### config.mk
export PLATFORM = ihp-sg13g2
export DESIGN_NAME = min_packet_arbiter
export DESIGN_NICKNAME = d
export VERILOG_FILES = /design/src/rtl/min_packet_arbiter.sv
export SDC_FILE = /design/constraint.sdc
export NUM_CORES = 1
export LEC_CHECK = 0
export ABC_CLOCK_PERIOD_IN_PS = 3050
export BUFFER_PORTS_ARGS = -buffer_cell sg13g2_buf_2
export CORE_ASPECT_RATIO = 1.4
export CORE_MARGIN = 18
export CORE_UTILIZATION = 50
export CTS_BUF_LIST = sg13g2_buf_2
export DETAILED_ROUTE_END_ITERATION = 8
export PLACE_DENSITY = 0.79
export SLEW_MARGIN = 20
export SYNTH_ARGS = -nofsm -noshare
export SYNTH_HDL_FRONTEND = slang
export SYNTH_SLANG_ARGS = --single-unit
export TNS_END_PERCENT = 100
### constraint.sdc
create_clock -name i_clk -period 3.05 [get_ports i_clk]
set_input_delay 0.61 -clock i_clk [delete_from_list [all_inputs] [get_ports i_clk]]
set_output_delay 0.61 -clock i_clk [all_outputs]
set_load 0.005 [all_outputs]
### src/rtl/min_packet_arbiter.sv
// min_packet_arbiter: round-robin sharing of one MIN packet framer between N_REQ sources,
// with per-source request snapshots, overrun flags and a framer-start timeout.
module min_packet_arbiter #(
  parameter int N_REQ          = 2,
  parameter int N_DATA_BYTE    = 4,
  parameter int TIMEOUT_CYCLES = 16
) (
  input  logic                             i_clk,
  input  logic                             i_rst,
  input  logic                             i_en,
  input  logic [N_REQ-1:0]                 i_req,
  input  logic [8*N_REQ-1:0]               i_id,
  input  logic [8*N_DATA_BYTE*N_REQ-1:0]   i_data,
  input  logic                             i_busy,
  input  logic                             i_clr,
  output logic                             o_start,
  output logic [7:0]                       o_id,
  output logic [8*N_DATA_BYTE-1:0]         o_data,
  output logic [N_REQ-1:0]                 o_grant,
  output logic [N_REQ-1:0]                 o_pending,
  output logic [N_REQ-1:0]                 o_overrun,
  output logic                             o_timeout,
  output logic                             o_idle
);
  localparam int DW = 8 * N_DATA_BYTE;
  localparam int PW = N_REQ > 1 ? $clog2(N_REQ) : 1;
  localparam int CW = $clog2(TIMEOUT_CYCLES + 1);

  typedef enum logic [1:0] {IDLE, START, WAIT_BUSY, WAIT_DONE} state_t;

  state_t            state_q, state_d;
  logic              start_q, start_d;
  logic [7:0]        id_q, id_d;
  logic [DW-1:0]     data_q, data_d;
  logic [N_REQ-1:0]  grant_q, grant_d;
  logic [N_REQ-1:0]  pending_q, pending_d;
  logic [N_REQ-1:0]  overrun_q, overrun_d;
  logic              timeout_q, timeout_d;
  logic [PW-1:0]     ptr_q, ptr_d;
  logic [CW-1:0]     cnt_q, cnt_d;
  logic [7:0]        snap_id_q [N_REQ];
  logic [7:0]        snap_id_d [N_REQ];
  logic [DW-1:0]     snap_data_q [N_REQ];
  logic [DW-1:0]     snap_data_d [N_REQ];

  logic [N_REQ-1:0]  rot;
  logic [PW-1:0]     off, sel;
  logic [PW:0]       sum;
  logic              go;

  // Rotate pending so the RR pointer sits at bit 0, take the lowest set bit, rotate back.
  always_comb begin
    rot = N_REQ'({pending_q, pending_q} >> ptr_q);
    off = '0;
    for (int i = N_REQ - 1; i >= 0; i--) if (rot[i]) off = PW'(i);
    sum = {1'b0, ptr_q} + {1'b0, off};
    sel = sum >= (PW + 1)'(N_REQ) ? PW'(sum - (PW + 1)'(N_REQ)) : PW'(sum);
    go  = state_q == IDLE && i_en && |pending_q;
  end

  always_comb begin
    state_d     = state_q;
    start_d     = go;
    id_d        = id_q;
    data_d      = data_q;
    grant_d     = grant_q;
    ptr_d       = ptr_q;
    cnt_d       = cnt_q;
    pending_d   = pending_q;
    overrun_d   = i_clr ? '0 : overrun_q;
    timeout_d   = i_clr ? 1'b0 : timeout_q;
    snap_id_d   = snap_id_q;
    snap_data_d = snap_data_q;
    case (state_q)
      IDLE: if (go) begin
        state_d        = START;
        id_d           = snap_id_q[sel];
        data_d         = snap_data_q[sel];
        grant_d        = '0;
        grant_d[sel]   = 1'b1;
        pending_d[sel] = 1'b0;
        ptr_d          = sel == PW'(N_REQ - 1) ? '0 : sel + 1'b1;
      end
      START: begin
        state_d = WAIT_BUSY;
        cnt_d   = '0;
      end
      WAIT_BUSY: if (i_busy) state_d = WAIT_DONE;
      else begin
        cnt_d = cnt_q + 1'b1;
        if (cnt_d == CW'(TIMEOUT_CYCLES)) begin
          timeout_d = 1'b1;
          grant_d   = '0;
          state_d   = IDLE;
        end
      end
      default: if (!i_busy) begin
        grant_d = '0;
        state_d = IDLE;
      end
    endcase
    // A request landing on its own grant edge re-arms pending instead of overrunning.
    for (int k = 0; k < N_REQ; k++) if (i_req[k]) begin
      if (pending_q[k] && !(go && sel == PW'(k))) overrun_d[k] = 1'b1;
      pending_d[k]   = 1'b1;
      snap_id_d[k]   = i_id[8*k +: 8];
      snap_data_d[k] = i_data[DW*k +: DW];
    end
  end

  always_ff @(posedge i_clk or posedge i_rst)
    if (i_rst) begin
      state_q   <= IDLE;
      start_q   <= 1'b0;
      id_q      <= '0;
      data_q    <= '0;
      grant_q   <= '0;
      pending_q <= '0;
      overrun_q <= '0;
      timeout_q <= 1'b0;
      ptr_q     <= '0;
      cnt_q     <= '0;
      for (int k = 0; k < N_REQ; k++) begin
        snap_id_q[k]   <= '0;
        snap_data_q[k] <= '0;
      end
    end else begin
      state_q     <= state_d;
      start_q     <= start_d;
      id_q        <= id_d;
      data_q      <= data_d;
      grant_q     <= grant_d;
      pending_q   <= pending_d;
      overrun_q   <= overrun_d;
      timeout_q   <= timeout_d;
      ptr_q       <= ptr_d;
      cnt_q       <= cnt_d;
      snap_id_q   <= snap_id_d;
      snap_data_q <= snap_data_d;
    end

  assign o_start   = start_q;
  assign o_id      = id_q;
  assign o_data    = data_q;
  assign o_grant   = grant_q;
  assign o_pending = pending_q;
  assign o_overrun = overrun_q;
  assign o_timeout = timeout_q;
  assign o_idle    = state_q == IDLE;
endmodule
### ihp-sg13g2_excerpts/config.mk
# Some lines of ihp-sg13g2/config.mk
# The design's config.mk overrides what is set with ?=.
export DONT_USE_CELLS += \
sg13g2_lgcp_1 \
sg13g2_sighold \
sg13g2_slgcp_1 \
sg13g2_dfrbp_2
export IO_PLACER_V ?= Metal2
export IO_PLACER_H ?= Metal3
export CORE_MARGIN ?= 17.5
export PLACE_DENSITY ?= 0.65
export MIN_ROUTING_LAYER    ?= Metal2
export MAX_ROUTING_LAYER    ?= Metal5
### ihp-sg13g2_excerpts/tech.lef
# Some lines of ihp-sg13g2/lef/sg13g2_tech.lef
LAYER Metal2
  TYPE ROUTING ;
  DIRECTION VERTICAL ;
  PITCH 0.48 ;
  WIDTH 0.20 ;
END Metal2
LAYER Metal3
  TYPE ROUTING ;
  DIRECTION HORIZONTAL ;
  PITCH 0.42 ;
  WIDTH 0.20 ;
END Metal3
LAYER Metal4
  TYPE ROUTING ;
  DIRECTION VERTICAL ;
  PITCH 0.48 ;
  WIDTH 0.20 ;
END Metal4
LAYER Metal5
  TYPE ROUTING ;
  DIRECTION HORIZONTAL ;
  PITCH 0.42 ;
  WIDTH 0.20 ;
END Metal5
# Some lines of ihp-sg13g2/lef/sg13g2_stdcell.lef
SITE CoreSite
  CLASS CORE ;
  SIZE 0.48 BY 3.78 ;
END CoreSite
### ihp-sg13g2_excerpts/setRC.tcl
# Some lines of ihp-sg13g2/setRC.tcl
# Resistance in kohm and capacitance in pF, per um of wire. Final timing uses extracted values instead.
set_layer_rc -layer Metal2 -resistance 2.53519E-03 -capacitance 1.69121E-04
set_layer_rc -layer Metal3 -resistance 1.54329E-03 -capacitance 1.82832E-04
set_layer_rc -layer Metal4 -resistance 6.31424E-04 -capacitance 1.66454E-04
set_layer_rc -layer Metal5 -resistance 6.84051E-04 -capacitance 8.57431E-05
set_wire_rc -signal -resistance 2.07259E-03 -capacitance 1.73072E-04
set_wire_rc -clock -resistance 2.48603E-03 -capacitance 1.44812E-04
### ihp-sg13g2_excerpts/cells.lib
/* Excerpt of the cell library that the flow read, with its values unchanged. It holds, for a
   selection of cell families, the type with the most instances after synthesis of run 1. Some cells
   of the worst setup path after layout of run 1 are included. Delay tables are given for some arcs
   of that path. Other cells, attributes and tables are omitted. */
/* ihp-sg13g2/lib/sg13g2_stdcell_typ_1p20V_25C.lib */
library (sg13g2_stdcell_typ_1p20V_25C) {
  delay_model : table_lookup;
  capacitive_load_unit (1,pf);
  leakage_power_unit : "1pW";
  time_unit : "1ns";
  voltage_unit : "1V";
  nom_temperature : 25;
  nom_voltage : 1.2;
  operating_conditions (sg13g2_stdcell_typ_1p20V_25C) {
    process : 1;
    temperature : 25;
    voltage : 1.2;
  }
  lu_table_template (TIMING_DELAY_7x7ds1) {
    variable_1 : input_net_transition;
    variable_2 : total_output_net_capacitance;
  }
  cell (sg13g2_buf_1) {
    area : 7.2576;
    pin (X) {
      direction : "output";
      function : "A";
      timing () {
        related_pin : "A";
        timing_sense : positive_unate;
        timing_type : combinational;
        cell_rise (TIMING_DELAY_7x7ds1) {
          index_1 ("0.0186, 0.0966, 0.174, 0.3294, 0.6408, 1.263, 2.5074");
          index_2 ("0.001, 0.0234, 0.039, 0.0648, 0.108, 0.18, 0.3");
          values ( \
            "0.0497009, 0.115315, 0.158891, 0.230819, 0.350969, 0.551218, 0.884669", \
            "0.0829743, 0.149228, 0.192875, 0.26469, 0.385024, 0.585176, 0.91895", \
            "0.103788, 0.170779, 0.214343, 0.286279, 0.406452, 0.606907, 0.940268", \
            "0.132908, 0.202704, 0.246186, 0.317797, 0.437829, 0.63809, 0.971759", \
            "0.172056, 0.249008, 0.292117, 0.363637, 0.483223, 0.683356, 1.01661", \
            "0.224761, 0.315172, 0.358203, 0.429152, 0.5489, 0.747993, 1.08054", \
            "0.295565, 0.406667, 0.45348, 0.525325, 0.64542, 0.845755, 1.1786" \
          );
        }
      }
    }
    pin (A) {
      direction : "input";
      capacitance : 0.00226339;
    }
  }
  cell (sg13g2_dfrbpq_1) {
    area : 48.9888;
    cell_leakage_power : 510.516;
    pin (Q) {
      direction : "output";
      function : "IQ";
      timing () {
        related_pin : "CLK";
        timing_sense : non_unate;
        timing_type : rising_edge;
        cell_rise (TIMING_DELAY_7x7ds1) {
          index_1 ("0.0186, 0.0966, 0.174, 0.3294, 0.6408, 1.263, 2.5074");
          index_2 ("0.001, 0.0234, 0.039, 0.0648, 0.108, 0.18, 0.3");
          values ( \
            "0.156312, 0.221556, 0.264872, 0.336742, 0.456284, 0.655461, 0.98727", \
            "0.193883, 0.259702, 0.303134, 0.374646, 0.494267, 0.693571, 1.02603", \
            "0.219552, 0.28525, 0.328671, 0.400172, 0.519756, 0.718981, 1.05283", \
            "0.258003, 0.323679, 0.367198, 0.438686, 0.558207, 0.75734, 1.0894", \
            "0.313349, 0.378983, 0.422406, 0.494019, 0.613563, 0.812697, 1.14462", \
            "0.389671, 0.455303, 0.498808, 0.570266, 0.689911, 0.889149, 1.22102", \
            "0.492522, 0.55849, 0.601935, 0.673454, 0.793027, 0.992345, 1.32417" \
          );
        }
      }
    }
    pin (CLK) {
      direction : "input";
      capacitance : 0.00276968;
    }
    pin (D) {
      direction : "input";
      capacitance : 0.00141962;
    }
    pin (RESET_B) {
      direction : "input";
      capacitance : 0.00508666;
    }
    ff (IQ,IQN) {
      clear : "RESET_B'";
      clocked_on : "CLK";
      next_state : "D";
    }
  }
  cell (sg13g2_mux2_1) {
    area : 18.144;
    cell_leakage_power : 246.339;
    pin (X) {
      direction : "output";
      function : "(!S*A0)+(S*A1)";
    }
    pin (A0) {
      direction : "input";
      capacitance : 0.00278055;
    }
    pin (A1) {
      direction : "input";
      capacitance : 0.00288461;
    }
    pin (S) {
      direction : "input";
      capacitance : 0.00505031;
    }
  }
  cell (sg13g2_nand2_1) {
    area : 7.2576;
    cell_leakage_power : 81.2456;
    pin (Y) {
      direction : "output";
      function : "!(A*B)";
      timing () {
        related_pin : "B";
        timing_sense : negative_unate;
        timing_type : combinational;
        cell_fall (TIMING_DELAY_7x7ds1) {
          index_1 ("0.0186, 0.0966, 0.174, 0.3294, 0.6408, 1.263, 2.5074");
          index_2 ("0.001, 0.0234, 0.039, 0.0648, 0.108, 0.18, 0.3");
          values ( \
            "0.0350609, 0.128175, 0.191859, 0.297118, 0.473446, 0.766725, 1.25585", \
            "0.0596944, 0.16506, 0.229528, 0.335047, 0.5114, 0.805367, 1.2942", \
            "0.0739712, 0.196359, 0.264002, 0.370969, 0.547623, 0.84148, 1.33094", \
            "0.0923331, 0.247586, 0.323694, 0.43819, 0.618674, 0.913244, 1.40263", \
            "0.116725, 0.327295, 0.421046, 0.55329, 0.750662, 1.05624, 1.54838", \
            "0.151386, 0.445147, 0.56843, 0.735453, 0.970356, 1.31214, 1.83084", \
            "0.202186, 0.606791, 0.781096, 1.00635, 1.30755, 1.72415, 2.31785" \
          );
        }
      }
    }
    pin (A) {
      direction : "input";
      capacitance : 0.00288593;
    }
    pin (B) {
      direction : "input";
      capacitance : 0.00297812;
    }
  }
}
; ---- The excerpt's cells in the synthesized netlist of run 1
[synth_cells_by_type]
columns = cell, count, total_area_um2
row1 = dfrbpq_1, 136, 6662.5
row2 = mux2_1, 80, 1451.5
row3 = nand2_1, 45, 326.6
row4 = buf_1, 11, 79.8
row5 = other types (22), 204, 2175.8
row6 = total, 476, 10696.2

; ---- Cell delays on the worst setup path of the routed design of run 1
; Loads are pin plus wire capacitance. Wire resistance can move a delay away from a plain table lookup.
[layout_path_start]
path_type = reg-to-reg
launch_clock_arrival_ns = 0.4250
[layout_arcs]
columns = cell, pins, edge_in_out, wire_delay_in_ns, input_transition_ns, load_pF, cell_delay_ns
row1 = dfrbpq_1, CLK -> Q, rise -> rise, 0.0000, 0.0480, 0.0207, 0.2278
row2 = nor2b_1, B_N -> Y, rise -> rise, 0.0001, 0.0911, 0.0116, 0.1650
row3 = a21o_1, B1 -> X, rise -> rise, 0.0001, 0.1204, 0.0409, 0.2102
row4 = buf_1, A -> X, rise -> rise, 0.0001, 0.1731, 0.0388, 0.2127
row5 = buf_1, A -> X, rise -> rise, 0.0015, 0.1637, 0.0382, 0.2090
row6 = buf_1, A -> X, rise -> rise, 0.0006, 0.1615, 0.0374, 0.2060
row7 = nand2_1, B -> Y, rise -> fall, 0.0004, 0.1581, 0.0064, 0.0998
row8 = a22oi_1, B1 -> Y, fall -> rise, 0.0001, 0.0620, 0.0022, 0.0811
[layout_path_end]
arrival_ns = 1.8396
required_time_ns = 3.3511
setup_slack_ns = 1.5115

==> run summary, run 1 <==
Syn Nets: 563
Setup TNS: 0 ns
Area Growth Syn to Fin: 15.5%
CTS H-Tree Depth: 5
Filler cell count: 1080
Layout net count: 777
Max VDD drop: 3780 µV
Hold Violations, Final: 0
Longest Clk Path Bufs: 3
Max Freq: 650 MHz
Hold Path End: o_data[1]
Clock Latency Late Sink: 0.44 ns
FF-to-FF End: o_id[3]
Final Max Tran Viols: 0
Via Count: 4196
Worst-path clk slew: 0.05 ns
Hold_sp: snap_data_q[1]
Most common cell in the netlist: dfrbpq_1
Final setup violation count: 0
Total grt overflow: 0
Synth cell count leaders: dfrbpq_1 (136), mux2_1 (80), inv_1 (45), nand2_1 (45), a22oi_1 (40)
Initial antenna violation count: 0
Buffers added on ports: 135
Top Ports: 136
First-pass GRT wire length: 32000 µm
Placer Congestion: 0.568
Clk_skew: 0.0241 ns
Core Box Area: 21000 µm²
Number of global-route vias before repair: 4537
DRC: 0
Number of DRC markers in iteration 0: 238
DRT Wirelength: 20900 µm
Setup slack at placement: 1.23 ns
Worst r2r src: o_pending[1]
Cts repair resizes: 0
Top post-synthesis cells by area: dfrbpq_1 (62%), mux2_1 (14%), a21oi_2 (4.1%), a22oi_1 (4.1%), nand2_1 (3.1%)
Max-slew headroom: 0.832
1st-pass router iterations: 4
Worst min-delay path class: reg -> reg
Largest net degree at the start of global routing: 17
Vias per cell: 6.03
CP Data Required Time: 3.35 ns
Syn_area_per_cell: 22.5 µm²
WS Path Type: reg -> reg
# rows: 45
CP arrival: 1.84 ns
Synth area leader: dfrbpq_1
Final period util: 0.504
Final WS setup: 1.51 ns
Die area: 33400 µm²
Layout cell share with drive strength beyond 1: 0.313
Cells on Worst Hold Path: 2
Count of state elements after synthesis: 136
Main synth FF type: dfrbpq_1
Synth unique cells: 26
Pins over their fanout limit: 1
Synthesized area: 10700 µm²
Tmin final: 1.54 ns
Setup Buffers After CTS: 0
Critical Path End Type: flip-flop
CTS sink cnt: 136
Initial Utilization: 0.510
GRT Util Overall: 0.0847
Die height: 209 µm
Post-synthesis sequential area ratio: 0.623
CTS Buf Count: 49
Clock Tree Root: buf_2
Worst Path Max Fanout: 8
HPWL after DPL: 16100 µm
Top cell type's share of synthesized area: 0.623
N_taps: 0
Power density cells: 385 nW/µm²
Gate Count Post-Synth: 476
Routed Antenna Nets: 0
Routed wire length per instance: 30.0 µm
Status: finished, violations left
Setup crit start kind: flip-flop
Fin cells: 696
ANT cells: 0
Dpl cells: 639
Worst R2R Path Depth: 7
Worst-Margin Slew: 0.420 ns
Flop-to-flop setup slack: 1.51 ns
Failing checks: max-fanout violations
RSZ-0062 raised after global routing: false
Leakage Power: 0.617 µW
Hold buffer count at CTS: 0
Max Cap Viol: 0
Syn. warnings: 1
Die width: 160 µm
CTS tree: done
Fin util: 0.589
==> flip-flops by register name, indices dropped and copies added, names as in the netlist <==
register / flops
o_data: 32
snap_id_q: 16
o_id: 8
snap_data_q: 64
o_start: 1
o_timeout: 1
o_pending: 2
ptr_q: 1
state_q: 2
cnt_q: 5
o_overrun: 2
o_grant: 2
==> metrics by stage <==
stage,instance area (µm²),hold WS [ns],power [µW]
CTS,12400,0.288,4770
detailed placement,11900,0.288,4030
global placement,11900,0.278,3980
finish,12400,0.287,4750
floorplan,10700,0.271,3650
global route,12400,0.279,4980
==> kinds of logic (layout without fill, tap and decap cells) <==
logic type | after synthesis | count (layout) | synth area share
buf+inv | 77 | 297 | 0.0694
mux | 80 | 80 | 0.136
simple gates | 81 | 81 | 0.0619
compound gates | 102 | 102 | 0.110
flops | 136 | 136 | 0.623
==> layer usage <==
metal | part of all wire | vias to the layer above | routed length [µm] | track usage
Metal1 | - | 2168 | - | -
Metal2 | 0.55 | 1946 | 11500 | 0.219
Metal3 | 0.42 | 82 | 8830 | 0.129
Metal4 | 0.027 | 0 | 557 | 0.00147
Metal5 | 0 | - | 0 | 0
==> worst max path at each step <==
stage                     cells after the start    startpoint       end  slack (ns)
final                                         7  o_pending[1]   o_id[3]        1.51
after global routing                          7    state_q[1]   o_id[2]        1.39
after CTS                                     7    state_q[1]   o_id[7]        1.50
after detailed placement                      7          i_en   o_id[7]        1.23
after global placement                        7          i_en   o_id[4]        1.29
after floorplan                               1         i_rst  cnt_q[0]        1.04
==> final cells by class <==
type,instances,area [µm²],area share
sequential,136,6660,0.539
multi-input combinational,263,3290,0.267
clock inverter,8,43.5,0.00353
inverter,46,254,0.0206
timing repair buffer,194,1650,0.134
clock buffer,49,445,0.0360
==> power by group <==
group | total (µW) | internal (µW) | switching (µW)
Combinational | 964 | 428 | 535
Clock | 761 | 323 | 438
Sequential | 3030 | 2870 | 158
==> critical path, cell delays in order, from the launching register on <==
cell and delay [ns]:
dfrbpq_1 0.23, nor2b_1 0.16, a21o_1 0.21, buf_1 0.21, buf_1 0.21, buf_1 0.21, nand2_1 0.10, a22oi_1 0.08
==> layout by cell type, fill, tap and decap left out, drive strengths merged <==
master	Yosys	final
buf	31	243
dfrbpq	136	136
mux2	80	80
inv	46	54
nand2	45	45
a21oi	44	44
a22oi	40	40
o21ai	13	13
nor2b	6	6
nor2	6	6
nand3	5	5
nand2b	5	5
a21o	5	5
and2	4	4
nor3	3	3
or2	2	2
nand4	2	2
nand3b	2	2
nor4	1	1
No activity file was read; power rests on OpenSTA's default activity.
==> inputs of run 2 (changes only) <==
--- a/config.mk
+++ b/config.mk
@@ -5,14 +5,14 @@
 export SDC_FILE = /design/constraint.sdc
 export NUM_CORES = 1
 export LEC_CHECK = 0
-export ABC_CLOCK_PERIOD_IN_PS = 3050
+export ABC_CLOCK_PERIOD_IN_PS = 1500
 export BUFFER_PORTS_ARGS = -buffer_cell sg13g2_buf_2
 export CORE_ASPECT_RATIO = 1.4
 export CORE_MARGIN = 18
 export CORE_UTILIZATION = 50
 export CTS_BUF_LIST = sg13g2_buf_2
 export DETAILED_ROUTE_END_ITERATION = 8
-export PLACE_DENSITY = 0.79
+export PLACE_DENSITY = 0.76
 export SLEW_MARGIN = 20
 export SYNTH_ARGS = -nofsm -noshare
 export SYNTH_HDL_FRONTEND = slang
==> constraint.sdc (replaced) <==
create_clock -name i_clk -period 1.5 [get_ports i_clk]
set_input_delay 0.3 -clock i_clk [delete_from_list [all_inputs] [get_ports i_clk]]
set_output_delay 0.3 -clock i_clk [all_outputs]
set_load 0.005 [all_outputs]
==> run 2 against run 1 <==
The run still ends with max-fanout violations unresolved. Final area up 2.9%. Die area did not move. Clock power is 100% higher. Sequential cell count unchanged. Global-route usage hardly changed. Critical path depth shrank 5. Count of clock-buffer cells in the layout unchanged. Non-clock buffer count rose by 29. Clock skew fell by 0.0053 ns. Wire length increased by 0.44%. Utilization grew 1.7 points. Critical path type is now reg -> out. Critical endpoint is now o_idle. Highest routed layer unchanged.
==> run summary, run 2 (synthesized netlist as in run 1, its figures left out) <==
HPWL after DPL: 16300 µm (was 16100 µm)
Max VDD drop: 11300 µV (was 3780 µV)
Die height: 209 µm (unchanged)
CTS sink cnt: 136 (unchanged)
Hold Violations, Final: 0 (unchanged)
Critical Path End Type: primary output (was flip-flop)
CTS Buf Count: 49 (unchanged)
Flop-to-flop setup slack: 0.31 ns (was 1.51 ns)
Post-route cell area: 12700 µm² (was 12400 µm²)
DR WL Metal3: 8830 µm (about the same)
Worst r2r src: o_pending[1] (unchanged)
Hold_sp: i_id[2] (was snap_data_q[1])
Number of DRC markers in iteration 0: 202 (was 238)
Status: finished, violations left (unchanged)
# rows: 45 (unchanged)
Commonest non-fill, non-tap cell in the layout: buf_2 (unchanged)
Via Count: 4234 (was 4196)
Vias per cell: 5.84 (was 6.03)
Cts repair resizes: 0 (unchanged)
Clock Latency Late Sink: 0.42 ns (was 0.44 ns)
FF-to-FF End: o_data[12] (was o_id[3])
Worst min-delay path class: in -> reg (was reg -> reg)
CTS tree: done (unchanged)
Core Box Area: 21000 µm² (unchanged)
Power density cells: 764 nW/µm² (was 385 nW/µm²)
Max layer used: Metal4 (unchanged)
Max Freq: 836 MHz
Max reg flops: 64 (unchanged)
Tmin final: 1.20 ns
Final period util: 0.797
WS Path Type: reg -> out (was reg -> reg)
1st-pass router iterations: 7 (was 4)
Register bank with the most flops: snap_data_q (unchanged)
Longest Clk Path Bufs: 3 (unchanged)
Number of global-route vias before repair: 4633 (was 4537)
Initial antenna violation count: 0 (unchanged)
Initial Utilization: 0.510 (unchanged)
Worst setup path startpoint: state_q[0] (was o_pending[1])
Routed Antenna Nets: 0 (unchanged)
Buffers added on ports: 135 (unchanged)
Setup TNS: 0 ns (unchanged)
Setup crit start kind: flip-flop (unchanged)
Final setup violation count: 0 (unchanged)
First-pass GRT wire length: 32100 µm (was 32000 µm)
Fin cells: 725 (was 696)
N_taps: 0 (unchanged)
Max-slew headroom: 0.900 (was 0.832)
Layout cell share with drive strength beyond 1: 0.314 (was 0.313)
CP arrival: 0.90 ns (was 1.84 ns)
Area Growth Syn to Fin: 18.7% (was 15.5%)
Wire length on Metal2: 11800 µm (was 11500 µm)
Top Ports: 136 (unchanged)
Filler cell count: 1066 (was 1080)
CP Data Required Time: 1.20 ns (was 3.35 ns)
DRT Wirelength: 21000 µm (was 20900 µm)
CTS H-Tree Depth: 5 (unchanged)
Placer Congestion: 0.545 (was 0.568)
Worst Path Max Fanout: 7 (was 8)
Pins over their fanout limit: 1 (unchanged)
Clock Tree Root: buf_2 (unchanged)
RSZ-0062 raised after global routing: false (unchanged)
Layout net count: 806 (was 777)
Placed Instance Area: 12100 µm² (was 11900 µm²)
Die width: 160 µm (unchanged)
WL Metal4: 344 µm (was 557 µm)
Failing checks: max-fanout violations (unchanged)
Die area: 33400 µm² (unchanged)
Worst-Margin Slew: 0.250 ns (was 0.420 ns)
Largest net degree at the start of global routing: 17 (unchanged)
Clk_skew: 0.0189 ns (was 0.0241 ns)
Routed wire length per instance: 28.9 µm (was 30.0 µm)
CP endpoint: o_idle (was o_id[3])
ANT cells: 0 (unchanged)
Leakage Power: 0.599 µW (was 0.617 µW)
Area of the multi-input gates: 3290 µm² (unchanged)
Register area: 6660 µm² (unchanged)
Max Cap Viol: 0 (unchanged)
Dpl cells: 658 (was 639)
Worst-path clk slew: 0.06 ns (was 0.05 ns)
Worst R2R Path Depth: 6 (was 7)
Final Max Tran Viols: 0 (unchanged)
DRC: 0 (unchanged)
Commonest non-fill, non-tap cells in the layout: buf_2 (192), dfrbpq_1 (136), mux2_1 (80), buf_1 (68), inv_1 (52) (was buf_2 (184), dfrbpq_1 (136), mux2_1 (80), buf_1 (59), inv_1 (52))
Total grt overflow: 0 (unchanged)
GRT Util Overall: 0.0846 (was 0.0847)
## run 2: metrics by stage
stage / utilization / worst slack [ns] / hold slack, ns / total power, µW
after floorplan: - / 0.401 / 0.271 / 7420
after global placement: 0.574 / 0.391 / 0.279 / 8150
after detailed placement: 0.574 / 0.190 / 0.286 / 8250
after CTS: 0.598 / 0.276 / 0.0436 / 9740
after global routing: 0.605 / 0.191 / 0.000941 / 10200
final: 0.605 / 0.304 / 0.0655 / 9710
## run 2: how the worst min path moves through the flow
stage                                 end  slack [ns]  cells after the start
after floorplan                 o_data[0]        0.27                      2
after global placement          o_data[1]        0.28                      2
after detailed placement        o_data[8]        0.29                      2
after CTS                   snap_id_q[10]        0.04                      2
after global routing      snap_data_q[50]      0.0009                      2
final                       snap_id_q[10]        0.07                      2
## run 2: report_power, final
| group | internal (µW) | total [µW] | switching [µW] |
|---|---|---|---|
| sequential | 5840 | 6180 | 337 |
| combinational | 931 | 2000 | 1070 |
| clock | 657 | 1530 | 873 |
## run 2: routing by layer
metal,vias to the layer above,global-route usage
Metal1,2229,-
Metal5,-,0
Metal4,0,0.000938
Metal3,54,0.130
Metal2,1951,0.217
## run 2: layout make-up
type | count | share of cell area
Sequential cell | 136 | 0.524
Multi-Input combinational cell | 263 | 0.259
Inverter | 46 | 0.0203
Clock buffer | 49 | 0.0350
Clock inverter | 8 | 0.00343
Timing Repair Buffer | 223 | 0.158
## run 2: timing repair
item | in CTS | in global routing
hold buffers | 0 | 10
hold endpoints to repair | 0 | 10
setup buffers | 0 | 0
endpoints found under the setup margin | 0 | 0
## run 2: worst max-delay path, cell delays in order, from the launching register on
cell,delay [ns]
dfrbpq_1,0.25
nor2_2,0.13
buf_2,0.11
==> inputs of run 3 (changes only) <==
--- a/config.mk
+++ b/config.mk
@@ -5,7 +5,7 @@
 export SDC_FILE = /design/constraint.sdc
 export NUM_CORES = 1
 export LEC_CHECK = 0
-export ABC_CLOCK_PERIOD_IN_PS = 1500
+export ABC_CLOCK_PERIOD_IN_PS = 1100
 export BUFFER_PORTS_ARGS = -buffer_cell sg13g2_buf_2
 export CORE_ASPECT_RATIO = 1.4
 export CORE_MARGIN = 18
==> constraint.sdc (replaced) <==
create_clock -name i_clk -period 1.1 [get_ports i_clk]
set_input_delay 0.22 -clock i_clk [delete_from_list [all_inputs] [get_ports i_clk]]
set_output_delay 0.22 -clock i_clk [all_outputs]
set_load 0.005 [all_outputs]
==> run 3 against run 2 <==
The run still ends with max-fanout violations unresolved. Largest cell class unchanged. Clock skew grew 0.0053 ns. Wire length grew 8.0%. Non-clock buffer count is 94 higher. Via count rose by 10%. Utilization increased by 8.2 points.
==> run summary, run 3 (synthesized netlist as in run 1, its figures left out) <==
CP Data Required Time: 1.40 ns (was 1.20 ns)
Placed Instance Area: 12300 µm² (was 12100 µm²)
Longest Clk Path Bufs: 3 (unchanged)
Initial Utilization: 0.510 (unchanged)
Dpl cells: 666 (was 658)
Power density cells: 967 nW/µm² (was 764 nW/µm²)
N_taps: 0 (unchanged)
Status: finished, violations left (unchanged)
Clk_skew: 0.0242 ns (was 0.0189 ns)
Routed wire length per instance: 27.6 µm (was 28.9 µm)
Fin util: 0.688 (was 0.605)
Worst-path clk slew: 0.06 ns (about the same)
Number of DRC markers in iteration 0: 286 (was 202)
Die width: 160 µm (unchanged)
Area Growth Syn to Fin: 34.9% (was 18.7%)
Tmin final: 1.08 ns
Max VDD drop: 12700 µV (was 11300 µV)
CTS tree: done (unchanged)
Buffers added on ports: 135 (unchanged)
Critical Path End Type: flip-flop (was primary output)
Worst min-delay path class: in -> reg (unchanged)
ANT cells: 0 (unchanged)
HPWL after DPL: 16000 µm (was 16300 µm)
Critical-path cell list: nor2_2 > buf_1 > buf_1 > buf_1 > buf_1 > buf_1 > buf_1 > buf_1 > buf_1 > buf_1 > a21oi_2 (was nor2_2 > buf_2)
Via Count: 4674 (was 4234)
Clock Tree Root: buf_2 (unchanged)
DRT Wirelength: 22600 µm (was 21000 µm)
Commonest non-fill, non-tap cell in the layout: buf_2 (unchanged)
DRC: 0 (unchanged)
Post-route cell area: 14400 µm² (was 12700 µm²)
Filler cell count: 907 (was 1066)
GRT Util Overall: 0.0884 (was 0.0846)
Clock Latency Late Sink: 0.43 ns (was 0.42 ns)
Initial antenna violation count: 0 (unchanged)
Fin cells: 819 (was 725)
Max Freq: 925 MHz
CP arrival: 1.38 ns (was 0.90 ns)
Final period util: 0.983
Layout net count: 900 (was 806)
Worst Path Max Fanout: 4 (was 7)
Commonest non-fill, non-tap cells in the layout: buf_2 (204), dfrbpq_1 (133), dlygate4sd3_1 (82), mux2_1 (80), buf_1 (57) (was buf_2 (192), dfrbpq_1 (136), mux2_1 (80), buf_1 (68), inv_1 (52))
Final Max Tran Viols: 0 (unchanged)
Core Box Area: 21000 µm² (unchanged)
Final setup violation count: 0 (unchanged)
WS Path Type: reg -> reg (was reg -> out)
Pins over their fanout limit: 1 (unchanged)
Largest net degree at the start of global routing: 17 (unchanged)
Die area: 33400 µm² (unchanged)
CTS sink cnt: 136 (unchanged)
Hold WS: 0.0487 ns (was 0.0655 ns)
Crit path top cell by count: buf_1
Routed Antenna Nets: 0 (unchanged)
Worst Path Buf+Inv: 9 (was 1)
Total grt overflow: 0 (unchanged)
Setup crit start kind: flip-flop (unchanged)
Max Cap Viol: 0 (unchanged)
Max reg flops: 64 (unchanged)
Worst-Margin Slew: 0.259 ns (was 0.250 ns)
Max-slew headroom: 0.897 (was 0.900)
CTS Buf Count: 49 (unchanged)
Die height: 209 µm (unchanged)
1st-pass router iterations: 4 (was 7)
CP delay by family, top: buffers and inverters (was flip-flops)
Worst path max stage delay: 0.20 ns (was 0.25 ns)
Placer Congestion: 0.544 (was 0.545)
CTS H-Tree Depth: 5 (unchanged)
Leakage Power: 0.540 µW (was 0.599 µW)
Top Ports: 136 (unchanged)
Vias per cell: 5.71 (was 5.84)
Layout cell share with drive strength beyond 1: 0.330 (was 0.314)
# rows: 45 (unchanged)
Hold Violations, Final: 0 (unchanged)
Number of global-route vias before repair: 4860 (was 4633)
RSZ-0062 raised after global routing: true (was false)
Register bank with the most flops: snap_data_q (unchanged)
Failing checks: max-fanout violations (unchanged)
Crit-path slowest cell: dfrbpq_2 (was dfrbpq_1)
First-pass GRT wire length: 33800 µm (was 32100 µm)
## run 3: cell count changes in the layout (fill, tap and decap cells not counted), moves of 2 or more
cell,delta
dlygate4sd3_1,+72
buf_8,+13
buf_2,+12
buf_1,-11
buf_4,+6
a21oi_1,-4
a21oi_2,+4
dfrbpq_1,-3
dfrbpq_2,+3
buf_16,+2
## run 3: worst register-to-register path: stages (launching register included)
cell	delay [ns]
dfrbpq_2	0.20
nor2_2	0.11
buf_1	0.09
buf_1	0.07
buf_1	0.07
buf_1	0.06
buf_1	0.06
buf_1	0.07
buf_1	0.07
buf_1	0.06
buf_1	0.07
a21oi_2	0.03
## run 3: final timing paths
path / start / to / slack, ns / depth (start not counted)
worst max-delay path: state_q[0] / state_q[1] / 0.02 / 11
worst min register to register: snap_data_q[1] / o_data[1] / 0.29 / 2
worst min-delay path: i_clr / o_overrun[0] / 0.05 / 3
worst max register to register: state_q[0] / state_q[1] / 0.02 / 11
max in group asynchronous: i_rst / snap_data_q[38] / 0.60 / 5
min in group asynchronous: i_rst / snap_id_q[12] / 0.12 / 3
## run 3: layout make-up
class	instances	area [µm²]	area share
Clock buffer	49	445	0.0308
Clock inverter	8	43.5	0.00302
Inverter	46	258	0.0179
Multi-Input combinational cell	263	3320	0.230
Sequential cell	136	6670	0.462
Timing Repair Buffer	317	3690	0.256
## run 3: through the flow
stage / power [µW] / TNS, ns / worst slack [ns]
floorplan: 10100 / 0 / 0.0806
global placement: 11300 / 0 / 0.0864
detailed placement: 11500 / -0.0772 / -0.0260
CTS: 13700 / 0 / 0.00212
global route: 14600 / -0.293 / -0.0699
finish: 14000 / 0 / 0.0186
## run 3: timing repair
item                                    CTS  global route
endpoints found under the setup margin    5            39
gates resized for setup                   2            37
endpoints found under the hold margin    77             5
setup buffers                             5            13
pin swaps                                 2             8
hold buffers                             77             5
## run 3: per-layer routing
metal / wire (µm) / global-route usage / vias up
Metal5: 0 / 0 / -
Metal4: 481 / 0.000670 / 0
Metal3: 8840 / 0.123 / 104
Metal2: 13300 / 0.245 / 2146
Metal1: - / - / 2424
## run 3: power breakdown
| group | internal, µW | switching (µW) |
|---|---|---|
| sequential | 7970 | 438 |
| clock | 895 | 1200 |
| combinational | 1830 | 1620 |
